--- src/rtl/code_wp_pkg.sv ---
// Shared definitions for the code write-protect controller and the code guard.
package code_wp_pkg;

   // Controller FSM states; the encoding is visible on state_o for debug.
   typedef enum logic [1:0] {
      ST_IDLE   = 2'd0,
      ST_ARMED  = 2'd1,
      ST_UPDATE = 2'd2,
      ST_SEALED = 2'd3
   } wp_state_e;

   // Boot ROM command opcodes.
   typedef enum logic [1:0] {
      OP_KEY    = 2'd0,
      OP_CLOSE  = 2'd1,
      OP_SET_WP = 2'd2,
      OP_LOCK   = 2'd3
   } wp_op_e;

   localparam logic [31:0] DEF_KEY0 = 32'hC0DE_5EED;
   localparam logic [31:0] DEF_KEY1 = 32'h5A5A_A5A5;

   // Width of the update-window down-counter.
   localparam int unsigned WIN_W = 24;

endpackage

--- src/rtl/code_update_ctrl_if.sv ---
// Boot ROM command strobe bus into the code-update controller.
interface code_update_ctrl_if;
   import code_wp_pkg::*;

   logic        cmd_valid;
   wp_op_e      cmd_op;
   logic [31:0] cmd_data;

   modport master (output cmd_valid, output cmd_op, output cmd_data);
   modport slave  (input  cmd_valid, input  cmd_op, input  cmd_data);
endinterface

--- src/rtl/sat_counter.sv ---
// Saturating up-counter with registered output.
module sat_counter #(
   parameter int unsigned WIDTH = 2,
   parameter int unsigned MAX   = 3
) (
   input  logic             clk,
   input  logic             rst,
   input  logic             inc_i,
   output logic [WIDTH-1:0] cnt_o
);
   localparam logic [WIDTH-1:0] CNT_MAX = WIDTH'(MAX);

   logic [WIDTH-1:0] cnt_q, cnt_d;

   // Increment on request, holding once the ceiling is reached.
   always_comb begin
      cnt_d = cnt_q;
      if (inc_i && (cnt_q != CNT_MAX)) cnt_d = cnt_q + 1'b1;
   end

   // Count register.
   always_ff @(posedge clk or posedge rst) begin
      if (rst) cnt_q <= '0;
      else     cnt_q <= cnt_d;
   end

   assign cnt_o = cnt_q;
endmodule

--- src/rtl/code_update_ctrl.sv ---
// Two-key armed code-update window; write-protect and lock latch once it
// closes and hold until reset.
module code_update_ctrl
   import code_wp_pkg::*;
#(
   parameter logic [31:0] KEY0          = DEF_KEY0,
   parameter logic [31:0] KEY1          = DEF_KEY1,
   parameter int unsigned ARM_GAP       = 16,
   parameter int unsigned WINDOW_CYCLES = 65535,
   parameter int unsigned MAX_FAILS     = 3
) (
   input  logic               clk,
   input  logic               rst,
   code_update_ctrl_if.slave  cmd,
   output logic               update_en,
   output logic               wp_q,
   output logic               lock_o,
   output logic [1:0]         state_o,
   output logic               timeout_evt,
   output logic               key_fail,
   output logic [1:0]         fail_cnt
);
   localparam int unsigned      GAP_W     = $clog2(ARM_GAP + 1);
   localparam logic [GAP_W-1:0] GAP_LIMIT = GAP_W'(ARM_GAP);
   localparam logic [WIN_W-1:0] WIN_LOAD  = WIN_W'(WINDOW_CYCLES - 1);
   localparam logic [1:0]       FAIL_MAX  = 2'(MAX_FAILS);

   wp_state_e        state_q, state_d;
   logic [GAP_W-1:0] gap_q, gap_d;
   logic [WIN_W-1:0] win_q, win_d;
   logic             update_en_q, update_en_d;
   logic             wp_d;
   logic             lock_q, lock_d;
   logic             timeout_q, timeout_d;
   logic             key_fail_q, fail_d;

   logic is_key, is_close, is_set_wp, is_lock, is_shut, fail_max;

   assign is_key    = cmd.cmd_valid && (cmd.cmd_op == OP_KEY);
   assign is_close  = cmd.cmd_valid && (cmd.cmd_op == OP_CLOSE);
   assign is_set_wp = cmd.cmd_valid && (cmd.cmd_op == OP_SET_WP);
   assign is_lock   = cmd.cmd_valid && (cmd.cmd_op == OP_LOCK);
   assign is_shut   = is_close || is_set_wp;
   assign fail_max  = (fail_cnt == FAIL_MAX);

   // Next-state and next-output decode; commands beat gap/window expiry
   // except that gap expiry beats a late KEY1.
   always_comb begin
      // NOTE: every target gets a default before the case so no path leaves
      // a value unassigned, which would otherwise infer a latch.
      state_d   = state_q;
      gap_d     = gap_q;
      win_d     = win_q;
      wp_d      = wp_q;
      lock_d    = lock_q;
      timeout_d = 1'b0;
      fail_d    = 1'b0;

      case (state_q)
         ST_IDLE: begin
            if (is_key) begin
               // Arming is refused while protected or once the lockout is due.
               if ((cmd.cmd_data == KEY0) && !wp_q && !fail_max) begin
                  state_d = ST_ARMED;
                  gap_d   = '0;
               end else begin
                  fail_d = 1'b1;
               end
            end else if (is_set_wp) begin
               wp_d = 1'b1;
            end else if (is_lock) begin
               state_d = ST_SEALED;
            end
         end
         ST_ARMED: begin
            gap_d = gap_q + 1'b1;
            if (is_lock) begin
               state_d = ST_SEALED;
            end else if (is_shut) begin
               wp_d    = 1'b1;
               state_d = ST_IDLE;
            end else if (gap_q == GAP_LIMIT) begin
               fail_d  = 1'b1;
               state_d = ST_IDLE;
            end else if (is_key) begin
               if (cmd.cmd_data == KEY1) begin
                  state_d = ST_UPDATE;
                  win_d   = WIN_LOAD;
               end else begin
                  fail_d  = 1'b1;
                  state_d = ST_IDLE;
               end
            end
         end
         ST_UPDATE: begin
            win_d = win_q - 1'b1;
            if (is_lock) begin
               state_d = ST_SEALED;
            end else if (is_shut) begin
               wp_d    = 1'b1;
               state_d = ST_IDLE;
            end else if (win_q == '0) begin
               wp_d      = 1'b1;
               timeout_d = 1'b1;
               state_d   = ST_IDLE;
            end
         end
         ST_SEALED: ;
      endcase

      // Entering SEALED raises lock and write-protect together.
      if (state_d == ST_SEALED) begin
         lock_d = 1'b1;
         wp_d   = 1'b1;
      end
      // Lockout forces protection the cycle after the count saturates.
      if (fail_max) wp_d = 1'b1;

      update_en_d = (state_d == ST_UPDATE);
   end

   // State and registered outputs; reset clears any open window at once.
   always_ff @(posedge clk or posedge rst) begin
      if (rst) begin
         state_q     <= ST_IDLE;
         gap_q       <= '0;
         win_q       <= '0;
         update_en_q <= 1'b0;
         wp_q        <= 1'b0;
         lock_q      <= 1'b0;
         timeout_q   <= 1'b0;
         key_fail_q  <= 1'b0;
      end else begin
         // NOTE: non-blocking assignments so every register samples the
         // pre-edge values regardless of statement order.
         state_q     <= state_d;
         gap_q       <= gap_d;
         win_q       <= win_d;
         update_en_q <= update_en_d;
         wp_q        <= wp_d;
         lock_q      <= lock_d;
         timeout_q   <= timeout_d;
         key_fail_q  <= fail_d;
      end
   end

   sat_counter #(
      .WIDTH (2),
      .MAX   (MAX_FAILS)
   ) u_fail_cnt (
      .clk   (clk),
      .rst   (rst),
      .inc_i (fail_d),
      .cnt_o (fail_cnt)
   );

   assign update_en   = update_en_q;
   assign lock_o      = lock_q;
   assign state_o     = state_q;
   assign timeout_evt = timeout_q;
   assign key_fail    = key_fail_q;
endmodule

--- src/flat_wrapper.sv ---
// flat-port wrapper written by rule: the top's interface ports become plain ports
module code_update_ctrl_flat import code_wp_pkg::*;
#(
   parameter logic [31:0] KEY0          = DEF_KEY0,
   parameter logic [31:0] KEY1          = DEF_KEY1,
   parameter int unsigned ARM_GAP       = 16,
   parameter int unsigned WINDOW_CYCLES = 65535,
   parameter int unsigned MAX_FAILS     = 3
)
  (clk, rst, update_en, wp_q, lock_o, state_o, timeout_evt, key_fail, fail_cnt, cmd_cmd_valid, cmd_cmd_op, cmd_cmd_data);
  code_update_ctrl_if cmd_i ();
  input  logic clk;
  input  logic rst;
  output logic update_en;
  output logic wp_q;
  output logic lock_o;
  output logic [1:0] state_o;
  output logic timeout_evt;
  output logic key_fail;
  output logic [1:0] fail_cnt;
  input wire logic [$bits(cmd_i.cmd_valid)-1:0] cmd_cmd_valid;
  input wire logic [$bits(cmd_i.cmd_op)-1:0] cmd_cmd_op;
  input wire logic [$bits(cmd_i.cmd_data)-1:0] cmd_cmd_data;
  assign cmd_i.cmd_valid = cmd_cmd_valid;
  assign cmd_i.cmd_op = cmd_cmd_op;
  assign cmd_i.cmd_data = cmd_cmd_data;
  code_update_ctrl #(.KEY0(KEY0), .KEY1(KEY1), .ARM_GAP(ARM_GAP), .WINDOW_CYCLES(WINDOW_CYCLES), .MAX_FAILS(MAX_FAILS)) u_core (.clk(clk), .rst(rst), .cmd(cmd_i), .update_en(update_en), .wp_q(wp_q), .lock_o(lock_o), .state_o(state_o), .timeout_evt(timeout_evt), .key_fail(key_fail), .fail_cnt(fail_cnt));
endmodule
--- config.mk ---
export PLATFORM = ihp-sg13g2
export DESIGN_NAME = code_update_ctrl_flat
export DESIGN_NICKNAME = d
export VERILOG_FILES = /design/src/rtl/code_wp_pkg.sv /design/src/rtl/code_update_ctrl_if.sv /design/src/rtl/sat_counter.sv /design/src/rtl/code_update_ctrl.sv /design/src/flat_wrapper.sv
export SDC_FILE = /design/constraint.sdc
export NUM_CORES = 1
export LEC_CHECK = 0
export BUFFER_PORTS_ARGS = -buffer_cell sg13g2_buf_2
export CORE_UTILIZATION = 46
export DETAILED_ROUTE_END_ITERATION = 10
export GPL_ROUTABILITY_DRIVEN = 0
export PLACE_DENSITY_LB_ADDON = 0.08
export SLEW_MARGIN = 30
export SYNTH_ARGS = -nofsm -noshare
export SYNTH_HDL_FRONTEND = slang
export SYNTH_SLANG_ARGS = --single-unit
export TNS_END_PERCENT = 30
--- constraint.sdc ---
create_clock -name clk -period 2.3 [get_ports clk]
set_input_delay 0.115 -clock clk [delete_from_list [all_inputs] [get_ports clk]]
set_output_delay 0.115 -clock clk [all_outputs]
set_load 0.01 [all_outputs]
Word level (Yosys, flattened, before mapping) --
Cells that the tools add are included.
Word-level totals: register bits after elaboration 38, input port bits 37, output and inout port bits 9, logic and storage cells 100
Cells by class: add/sub/neg operators 3, eq/ne operators 25, multiplexer cells 44, reduce and logical (&&, ||, !) cells 19
Operators by type and width (count):
- 24-bit 2-to-1 mux | 5
- 24-bit one-hot mux with 2 select lines | 1
- 32-bit by 31-bit equality test with 1-bit output (second input constant) | 1
- 32-bit equality test (second input constant) | 1
- 24-bit logical NOT | 1
- 2-bit 2-to-1 mux | 12
- 24-bit by 1-bit subtractor with 24-bit output (second input constant) | 1
- 1-bit 2-to-1 mux | 20
- 2-bit equality test (second input constant) | 6
- 4-bit inequality test (second input constant) | 3
- 5-bit 2-to-1 mux | 2
- 5-bit one-hot mux with 2 select lines | 1
- 2-bit by 1-bit inequality test with 1-bit output (second input constant) | 4
- 2-bit inequality test (second input constant) | 4
- 4-bit by 1-bit inequality test with 1-bit output (second input constant) | 2
- 1-bit logical AND | 7
- 7-bit AND reduction | 1
- 2-bit one-hot mux with 3 select lines | 1
- 6-bit AND reduction | 1
- 5-bit by 1-bit adder with 5-bit output (second input constant) | 1
- 5-bit equality test (second input constant) | 1
- 5-bit by 1-bit inequality test with 1-bit output (second input constant) | 1
- 5-bit nonzero test | 1
- 2-bit by 1-bit equality test with 1-bit output (second input constant) | 2
- 8 further kinds | 11

Depth between registers and ports, before layout --
Gate-level depths: netlist of run 1.
word-level depth 10, depth in mapped cells 7

Cells and area by module --
From an unflattened synthesis of run 1, not the netlist that was laid out.
Second synthesis, totals: cells, all modules 244, area, all modules 3947.9 µm²
By module, submodules not included:
- code_update_ctrl | times used 1, cells an instance 237, area an instance 3800.9 µm²
- sat_counter | times used 1, cells an instance 7, area an instance 147.0 µm²

Least setup slack after synthesis of run 1 --
OpenSTA, ideal clock, no wires.
path type register to register, start point reg u_core.state_q[0] (netlist: u_core.state_o[0]), end point reg u_core.win_q[13], setup time 0.122 ns, arrival time 1.092 ns, slack 1.086 ns, cell stages (with the launch flop) 8, path through dfrbpq_1 > buf_8 > nand2b_2 > or3_1 > nor4_2 > nor2b_2 > xnor2_1 > nand2_1
On the way: word-level cells in the longest chain between the ends 3, elaborated cells between the ends (all ways) 10, those cells by class eq/ne: 7; mux: 1; reduce/logical: 2
RTL lines:
- start: declaration | line code_update_ctrl.sv:28 | wp_state_e state_q, state_d;
- start signal: assignment | line code_update_ctrl.sv:136 | state_q <= state_d;
- 2-bit by 1-bit equality test with 1-bit output / 2-bit equality test (equally long branches) | line code_update_ctrl.sv:59 | case (state_q)
- 2-bit by 1-bit inequality test with 1-bit output (no source line), or another cell as far along
- 6-bit AND reduction (no source line)
- end signal: assignment | line code_update_ctrl.sv:138 | win_q <= win_d;
- end: declaration | line code_update_ctrl.sv:30 | logic [WIN_W-1:0] win_q, win_d;
Several ways; a longest one is shown, not always the timed one. A chain may end at the register's enable or synchronous reset.

Final worst setup path of run 1 --
start point reg u_core.state_q[1] (netlist: u_core.state_o[1]), end point reg u_core.gap_q[2]
On the way: word-level cells in the longest chain between the ends 3, elaborated cells between the ends (all ways) 7, those cells by class eq/ne: 3; mux: 1; reduce/logical: 3
RTL lines:
- 2-bit logical NOT / 2-bit by 1-bit equality test with 1-bit output (equally long branches) | line code_update_ctrl.sv:59
- 2-bit by 1-bit inequality test with 1-bit output (no source line) / 2-bit nonzero test (equally long branches)
- 3-bit AND reduction (no source line)
- end signal: assignment | line code_update_ctrl.sv:137 | gap_q <= gap_d;
- end: declaration | line code_update_ctrl.sv:29 | logic [GAP_W-1:0] gap_q, gap_d;
Several ways; a longest one is shown, not always the timed one.

==> metrics, run 1 <==
Simple-Gate Fraction of Synth Area=0.3325; Power Dens Cells=394.8 nW/um^2; number of iterations in the first detailed-routing pass=4; final core occ=0.5451; status=complete, no violations; total gr overflow=0; peak supply drop=3.158 mV; Fin. Hold Viols=0; # rows=23; Area contributors post-synth=dfrbpq_1 (51%), o21ai_1 (5.5%), nand2_1 (5.4%), nand3_1 (4.5%), nand2b_1 (2.3%); CTS tree=done; clk buf depth=2; FF+latch count, synth=38; hold crit path type=input port to asynchronous set/reset pin; Syn Inst Count=216; FF+latch area=1862 sq um; die width=123.7 um; detail-routed via count per cell=6.076; area of the multi-input gates=1664 sq um; root cell of the clock tree=buf_4; most frequent cells in the layout=buf_2 (45), dfrbpq_1 (38), nand2_1 (27); # DRC=0; largest family of logic cells by synthesized area=simple AND/OR/NAND/NOR gates; Hold Buf Count CTS=0; Setup Fix Bufs, Post-CTS=0; Reg clk slew, reported paths=0.04 ns; Clk Latency, worst-skew pair=0.22 ns; largest net degree at the start of global routing=9; Synth area leader=dfrbpq_1; Final period util=0.5832; Cell Area, Synth=3618 sq um; crit path kind=flop to flop; slew at the pin closest to its max-slew limit=0.3058 ns; TritonCTS Buffers=9; mux contribution to synthesized area=0.005015; dominant synthesized flop cell=dfrbpq_1; Compound-Gate Fraction of Synth Area=0.09427; final setup fails=0; Hold Worst Slack=0.1430 ns; Highest Clock Rate=0.7455 GHz; Post-Synthesis Net Count=253; Routed WL per cell=23.41 um; vias in the first global route=1807; HPWL Detailed=5184 um; ratio of cells with drive above 1 in the final layout=0.2158; Synth Area per Inst=16.75 sq um; Initial Util=0.4712; Slew Limit Fails=0; XOR/XNOR Fraction of Synth Area=0.02808; Synth top area share=0.5145; Buffers on Ports=45; Max Cap Viol=0; Die Y=123.7 um; Layout fillers=426; Critical Path RT=2.40 ns; Die Footprint=15300 sq um; post-cts sizing count=0; Distinct cells, synth=33; first-pass GRT wire length=10610 um; crit path launch=u_core.state_o[1]; Total Neg Setup Slack=0 ns; clock sink count=38; pins over their fanout limit=0; Yosys warning total=1; Max-slew headroom=0.8780; via count=1689; Worst Setup End Kind=flop; Layout Area Growth over Synthesis=15.70%; CTS H-tree depth=3; total core area=7679 sq um; clock period minus worst slack=1.341 ns; CP max FO=8; static leakage=240.7 nW; Worst EP arrival=1.44 ns; number of tapcells=0; DR iter-0 viols=44; initial antenna violation count=0; Seq/Total Area, Yosys=0.5145; RSZ-0062 raised after global routing=no; WL final=6508 um; Setup crit start kind=flop; most common cell after layout, fill and taps aside=buf_2; gr usage total=0.06164; Final ANT Viol Nets=0; nets=315; n_diodes=0; reg-to-reg startpoint=u_core.state_o[1]; clk_skew=0.006910 ns; I/O pins=46
[path summary, 6_finish.rpt]
| path | slack [ns] | cells after the start | end |
|---|---|---|---|
| setup / recovery | 0.96 | 6 | u_core.gap_q[2] |
| hold / removal | 0.14 | 2 | u_core.wp_q |
| setup reg to reg | 0.96 | 6 | u_core.gap_q[2] |
| hold reg to reg | 0.29 | 1 | u_core.win_q[20] |
| max in group asynchronous | 1.60 | 4 | u_core.gap_q[1] |
| min in group clk | 0.16 | 3 | u_core.lock_o |
[final cells by class]
class / instances / share of cell area
Clock buffer: 9 / 0.03121
Multi-Input combinational cell: 167 / 0.3975
Sequential cell: 38 / 0.4447
Timing Repair Buffer: 55 / 0.1149
Inverter: 7 / 0.009103
Clock inverter: 2 / 0.002601
[Yosys cell counts, drive strengths merged (4+ instances only)]
cell	n
buf	4
o21ai	22
or3	5
xnor2	4
nand2	27
inv	7
nor2b	10
nor4	10
nand4	7
nor3	8
and2	6
nand2b	10
nand3b	4
nor2	9
nand3	18
a21oi	7
or2	4
dfrbpq	38
[layer usage]
layer	global-route usage	share of wire	routed length (um)	vias up
Metal1	-	-	-	925
Metal2	0.1461	0.51	3319	756
Metal3	0.1054	0.49	3173	8
Metal4	0	0.0023	15	0
Metal5	0	0	0	-
[kinds of logic (layout without fill, tap and decap cells)]
| family | Yosys count | after routing |
|---|---|---|
| multiplexers | 1 | 1 |
| flip-flops | 38 | 38 |
| AND/OR/NAND/NOR | 124 | 124 |
| buffers and inverters | 11 | 73 |
| AO/OA/AOI/OAI | 35 | 35 |
| XOR/XNOR | 7 | 7 |
[state kept, by name, indices dropped and copies added, names as in the netlist]
signal                   flops
u_core.win_q                24
u_core.gap_q                 5
u_core.state_o               2
u_core.u_fail_cnt.cnt_o      2
u_core.key_fail              1
u_core.lock_o                1
u_core.timeout_evt           1
u_core.update_en             1
u_core.wp_q                  1
[worst max-delay path, stage by stage (launching register included)]
cell	delay, ns
dfrbpq_1	0.22
buf_1	0.16
nor4_1	0.29
and3_1	0.20
a21oi_1	0.15
nor2_1	0.13
o21ai_1	0.07
[where the power goes]
| part | switching, W | total, W | internal, W |
|---|---|---|---|
| clock network | 0.000143 | 0.000289 | 0.000146 |
| registers | 0.0000650 | 0.00106 | 0.00100 |
| logic | 0.000160 | 0.000298 | 0.000138 |
[through the flow]
step	total power, W	instance area (sq um)	setup slack (ns)	instances
final	0.001653	4186	0.9586	278
after global routing	0.001735	4186	0.7697	278
after CTS	0.001664	4186	0.9575	278
after detailed placement	0.001373	4044	0.7916	267
after global placement	0.001373	4044	0.8279	267
after floorplan	0.001279	3618	1.086	216
Note: power is estimated with default switching activity, not from simulation.
==> run 2: changes to the inputs <==
--- a/config.mk
+++ b/config.mk
@@ -5,6 +5,7 @@
 export SDC_FILE = /design/constraint.sdc
 export NUM_CORES = 1
 export LEC_CHECK = 0
+export ABC_AREA = 1
 export BUFFER_PORTS_ARGS = -buffer_cell sg13g2_buf_2
 export CORE_UTILIZATION = 46
 export DETAILED_ROUTE_END_ITERATION = 10
==> constraint.sdc (replaced) <==
create_clock -name clk -period 1.2 [get_ports clk]
set_input_delay 0.06 -clock clk [delete_from_list [all_inputs] [get_ports clk]]
set_output_delay 0.06 -clock clk [all_outputs]
set_load 0.01 [all_outputs]
==> metrics, run 2 <==
crit path kind=flop to flop; final instance count without filler cells=410; Synth top area share=0.4562; Final ANT Viol Nets=0; total gr overflow=0; number of iterations in the first detailed-routing pass=4; most numerous cell in the Yosys netlist=nand2_1; Worst EP arrival=1.35 ns; CTS tree=done; RSZ-0062 raised after global routing=yes; vias in the first global route=2267; DP Worst Slack=-0.01139 ns; Cell Area, Synth=4081 sq um; static leakage=229.5 nW; final setup margin=-0.05284 ns; pins over their fanout limit=0; Metal2 wire length=4433 um; clk buf depth=2; via count=2228; peak supply drop=5.353 mV; Yosys warning total=1; Worst Setup End Kind=flop; WL Metal3=3416 um; I/O pins=46; Routed WL per cell=19.50 um; hold crit path type=input port to flop; clock period minus worst slack=1.253 ns; crit path launch=u_core.win_q[3]; # rows=24; reg-to-reg startpoint=u_core.win_q[3]; max reg flops=24; CP max FO=3; # DRC=0; Distinct cells, synth=26; Hold Buf Count CTS=0; Layout Area Growth over Synthesis=25.12%; Final period util=1.044; Max-slew headroom=0.8917; most frequent cells in the layout=buf_2 (54), nand2_1 (53), buf_1 (45); die width=129.2 um; Buffers on Ports=45; gr usage total=0.06855; Setup crit start kind=flop; ratio of cells with drive above 1 in the final layout=0.2561; FF+latch count, synth=38; failing checks=setup timing; detail-routed via count per cell=5.434; Highest Clock Rate=0.7982 GHz; largest net degree at the start of global routing=9; initial antenna violation count=0; CTS H-tree depth=3; dominant synthesized flop cell=dfrbpq_1; R2R cell count=12; Synth top cells by count=nand2_1 (57), dfrbpq_1 (38), inv_1 (37), nor2_1 (30), o21ai_1 (30); TritonCTS Buffers=9; Max Cap Viol=0; clk_skew=0.006104 ns; first-pass GRT wire length=12790 um; root cell of the clock tree=buf_4; HPWL Detailed=6376 um; Reg clk slew, reported paths=0.04 ns; Synth area leader=dfrbpq_1; WL Metal4=145 um; most common cell after layout, fill and taps aside=buf_2; Area contributors post-synth=dfrbpq_1 (46%), nand2_1 (10%), o21ai_1 (6.7%), nand3_1 (5.8%), nor2_1 (5.3%); Clk Latency, worst-skew pair=0.22 ns; clock sink count=38; Syn Inst Count=301; Fin. Hold Viols=0; nets=447; DR iter-0 viols=118; status=finished, violations left; Die Footprint=16690 sq um; Hold Worst Slack=0.1111 ns; total core area=8491 sq um; Tot Pwr=0.004380 W; Synth Area per Inst=13.56 sq um; slew at the pin closest to its max-slew limit=0.2716 ns; Seq/Total Area, Yosys=0.4562; Post-Synthesis Net Count=338; WL final=7995 um; largest registers=u_core.win_q (24), u_core.gap_q (5); Initial Util=0.4806; number of tapcells=0; Largest Register=u_core.win_q; placed cells=393; Critical Path RT=1.29 ns; Die Y=129.2 um; final setup fails=5; Worst Hold Depth=4; n_diodes=0; Slew Limit Fails=0; Power Dens Cells=857.9 nW/um^2; HP Start=cmd_cmd_valid
## run 2: changes by cell type after synthesis, moves of 7 or more
cell | previous run | this run
inv_1 | 7 | 37
nor2_2 | 0 | 7
nor2_1 | 9 | 30
nand3_1 | 18 | 26
o21ai_1 | 22 | 30
nand2_1 | 27 | 57
## run 2: cells by family (layout without fill, tap and decap cells)
family | after synthesis | after routing | synth area share
AND/OR/NAND/NOR | 178 | 178 | 0.3824
buffers and inverters | 43 | 152 | 0.06581
AO/OA/AOI/OAI | 41 | 41 | 0.09202
flip-flops | 38 | 38 | 0.4562
XOR/XNOR | 1 | 1 | 0.003557
## run 2: per-layer routing
metal / share of wire / vias to the layer above / global-route usage
Metal1: - / 1244 / -
Metal2: 0.55 / 960 / 0.1727
Metal3: 0.43 / 24 / 0.1074
Metal4: 0.018 / 0 / 0.002011
Metal5: 0 / - / 0
## run 2: stage by stage
step | setup TNS (ns) | instance area (sq um) | utilization
after floorplan | 0 | 4081 | -
after global placement | 0 | 4850 | 0.5712
after detailed placement | -0.02598 | 4850 | 0.5712
after CTS | -0.04884 | 5006 | 0.5895
after global routing | -1.378 | 5106 | 0.6013
final | -0.1498 | 5106 | 0.6013
## run 2: what timing repair did
item / in CTS / in global routing
setup buffers: 0 / 6
hold endpoints to repair: 0 / 0
pin swaps: 0 / 6
resized for setup: 2 / 17
setup endpoints to repair: 5 / 29
## run 2: area by class of cell
cell class | count | area (sq um)
Clock buffer | 9 | 130.6
Clock inverter | 2 | 10.89
Fill cell | 500 | 3386
Inverter | 40 | 226.8
Multi-Input combinational cell | 220 | 2007
Sequential cell | 38 | 1867
Timing Repair Buffer | 101 | 863.7
## run 2: worst max-delay path: stages (launching register included)
cell	delay, ns
dfrbpq_2	0.19
nor2_2	0.08
nand2_2	0.07
nor2_2	0.09
buf_1	0.09
nand4_1	0.10
buf_2	0.12
nor2_2	0.08
nand3_1	0.10
buf_1	0.09
nand3_1	0.04
nand2_1	0.05
o21ai_1	0.04
## run 2: power by group
part,total [W],internal [W],switching (W)
clock network,0.000559,0.000280,0.000280
registers,0.00243,0.00226,0.000168
logic,0.00140,0.000596,0.000800
## run 2: final timing paths
check / slack [ns] / endpoint
worst max-delay path: -0.05 / u_core.win_q[14]
worst min-delay path: 0.11 / u_core.timeout_evt
worst max register to register: -0.05 / u_core.win_q[14]
worst min register to register: 0.29 / u_core.lock_o
max in group asynchronous: 0.72 / u_core.win_q[16]
min in group asynchronous: 0.17 / u_core.win_q[18]
==> run 3: changes to the inputs <==
--- a/config.mk
+++ b/config.mk
@@ -8,6 +8,7 @@
 export ABC_AREA = 1
 export BUFFER_PORTS_ARGS = -buffer_cell sg13g2_buf_2
 export CORE_UTILIZATION = 46
+export CTS_BUF_LIST = sg13g2_buf_8
 export DETAILED_ROUTE_END_ITERATION = 10
 export GPL_ROUTABILITY_DRIVEN = 0
 export PLACE_DENSITY_LB_ADDON = 0.08
==> metrics, run 3 (synthesis results as in run 2) <==
status=finished, violations left; failing checks=setup timing; number of iterations in the first detailed-routing pass=4; CTS H-tree depth=3; first-pass GRT wire length=12870 um; static leakage=224.9 nW; crit path kind=flop to flop; Hold Buf Count CTS=0; Layout fillers=489; I/O pins=46; most frequent cells in the layout=buf_2 (54), nand2_1 (49), buf_1 (48); Reg clk slew, reported paths=0.03 ns; peak supply drop=10.36 mV; # rows=24; Final period util=1.047; clock sink count=38; ratio of cells with drive above 1 in the final layout=0.2712; initial antenna violation count=0; Highest Clock Rate=0.7958 GHz; via count=2259; total core area=8491 sq um; pins over their fanout limit=0; n_diodes=0; Max Cap Viol=0; nets=450; WL final=8212 um; Hold Worst Slack=0.1663 ns; Buffers on Ports=45; Routed WL per cell=19.88 um; final setup margin=-0.05665 ns; clk_skew=0.002465 ns; vias in the first global route=2244; clock period minus worst slack=1.257 ns; final setup fails=5; TritonCTS Buffers=9; Slew Limit Fails=0; HPWL Detailed=6376 um; Fin. Hold Viols=0; die width=129.2 um; CP max FO=3; final core occ=0.6169; RSZ-0062 raised after global routing=yes; Worst Setup End Kind=flop; largest registers=u_core.win_q (24), u_core.gap_q (5); max reg flops=24; gr usage total=0.06948; Initial Util=0.4806; hold crit path type=input port to flop; Clk Latency, worst-skew pair=0.17 ns; Worst EP arrival=1.30 ns; detail-routed via count per cell=5.470; number of tapcells=0; Final ANT Viol Nets=0; Die Y=129.2 um; Max-slew headroom=0.8731; most common cell after layout, fill and taps aside=buf_2; CTS tree=done; Setup crit start kind=flop; DR iter-0 viols=114; largest net degree at the start of global routing=9; clk buf depth=2; Largest Register=u_core.win_q; total gr overflow=0; Layout Area Growth over Synthesis=28.37%; Die Footprint=16690 sq um; slew at the pin closest to its max-slew limit=0.3183 ns; root cell of the clock tree=buf_8; Critical Path RT=1.24 ns; Power Dens Cells=904.2 nW/um^2; DP Worst Slack=-0.01139 ns; # DRC=0
==> run 3: cell types whose count changed in the layout (fill, tap and decap cells not counted) <==
| cell | delta |
|---|---|
| nor3_2 | +1 |
| buf_4 | -9 |
| buf_1 | +3 |
| nand2_1 | -4 |
| nor3_1 | -1 |
| nor2_2 | +2 |
| buf_8 | +9 |
| nand2_2 | +4 |
| nor2_1 | -2 |
==> run 3: report_power, final <==
part / internal [W] / switching (W)
Clock: 0.000555 / 0.000328
Combinational: 0.000604 / 0.000819
Sequential: 0.00226 / 0.000168
Total: 0.00342 / 0.00132
==> run 3: area by class of cell <==
type / count / area (sq um) / area share
repair buffers: 104 / 885.4 / 0.1690
multi-input cells: 220 / 2036 / 0.3886
clock buffers: 9 / 212.3 / 0.04053
flip-flops and latches: 38 / 1867 / 0.3564
clock inverters: 2 / 10.89 / 0.002078
inverters: 40 / 226.8 / 0.04330
==> run 3: per-layer routing <==
layer,track usage,routed length (um)
Metal4,0,183
Metal5,0,0
Metal2,0.1752,4566
Metal3,0.1103,3462
==> run 3: path summary, 6_finish.rpt <==
check | from | cells after the start | slack [ns] | endpoint
max in group asynchronous | rst | 3 | 0.65 | u_core.win_q[6]
worst max-delay path | u_core.win_q[8] | 12 | -0.06 | u_core.win_q[14]
worst min-delay path | cmd_cmd_valid | 4 | 0.17 | u_core.timeout_evt
worst max register to register | u_core.win_q[8] | 12 | -0.06 | u_core.win_q[14]
worst min register to register | u_core.lock_o | 1 | 0.28 | u_core.lock_o
min in group asynchronous | rst | 2 | 0.22 | u_core.win_q[18]
==> run 3: worst max-delay path: stages, from the launching register on <==
cell and delay (ns):
dfrbpq_1 0.18, nor2_2 0.07, nand2_1 0.07, nor2_2 0.10, buf_1 0.09, nand4_1 0.10, buf_2 0.12, nor2_2 0.08
nand3_1 0.10, buf_1 0.09, nand3_1 0.04, nand2_1 0.05, o21ai_1 0.04
==> run 3: timing repair <==
| action | 4_1_cts | 5_1_grt |
|---|---|---|
| setup buffers | 0 | 9 |
| cloned | 0 | 0 |
| endpoints found under the setup margin | 3 | 34 |
| pin swaps | 0 | 11 |
| resized for setup | 1 | 25 |
==> run 3: per-stage QoR <==
stage / setup TNS (ns) / total power, W / area (sq um) / std cells
2_1_floorplan: 0 / 0.003255 / 4081 / 301
3_3_place_gp: 0 / 0.003747 / 4850 / 393
3_5_place_dp: -0.02598 / 0.003773 / 4850 / 393
4_1_cts: -0.04989 / 0.004679 / 5077 / 404
5_1_grt: -1.674 / 0.005025 / 5238 / 413
6_report: -0.1675 / 0.004737 / 5238 / 413
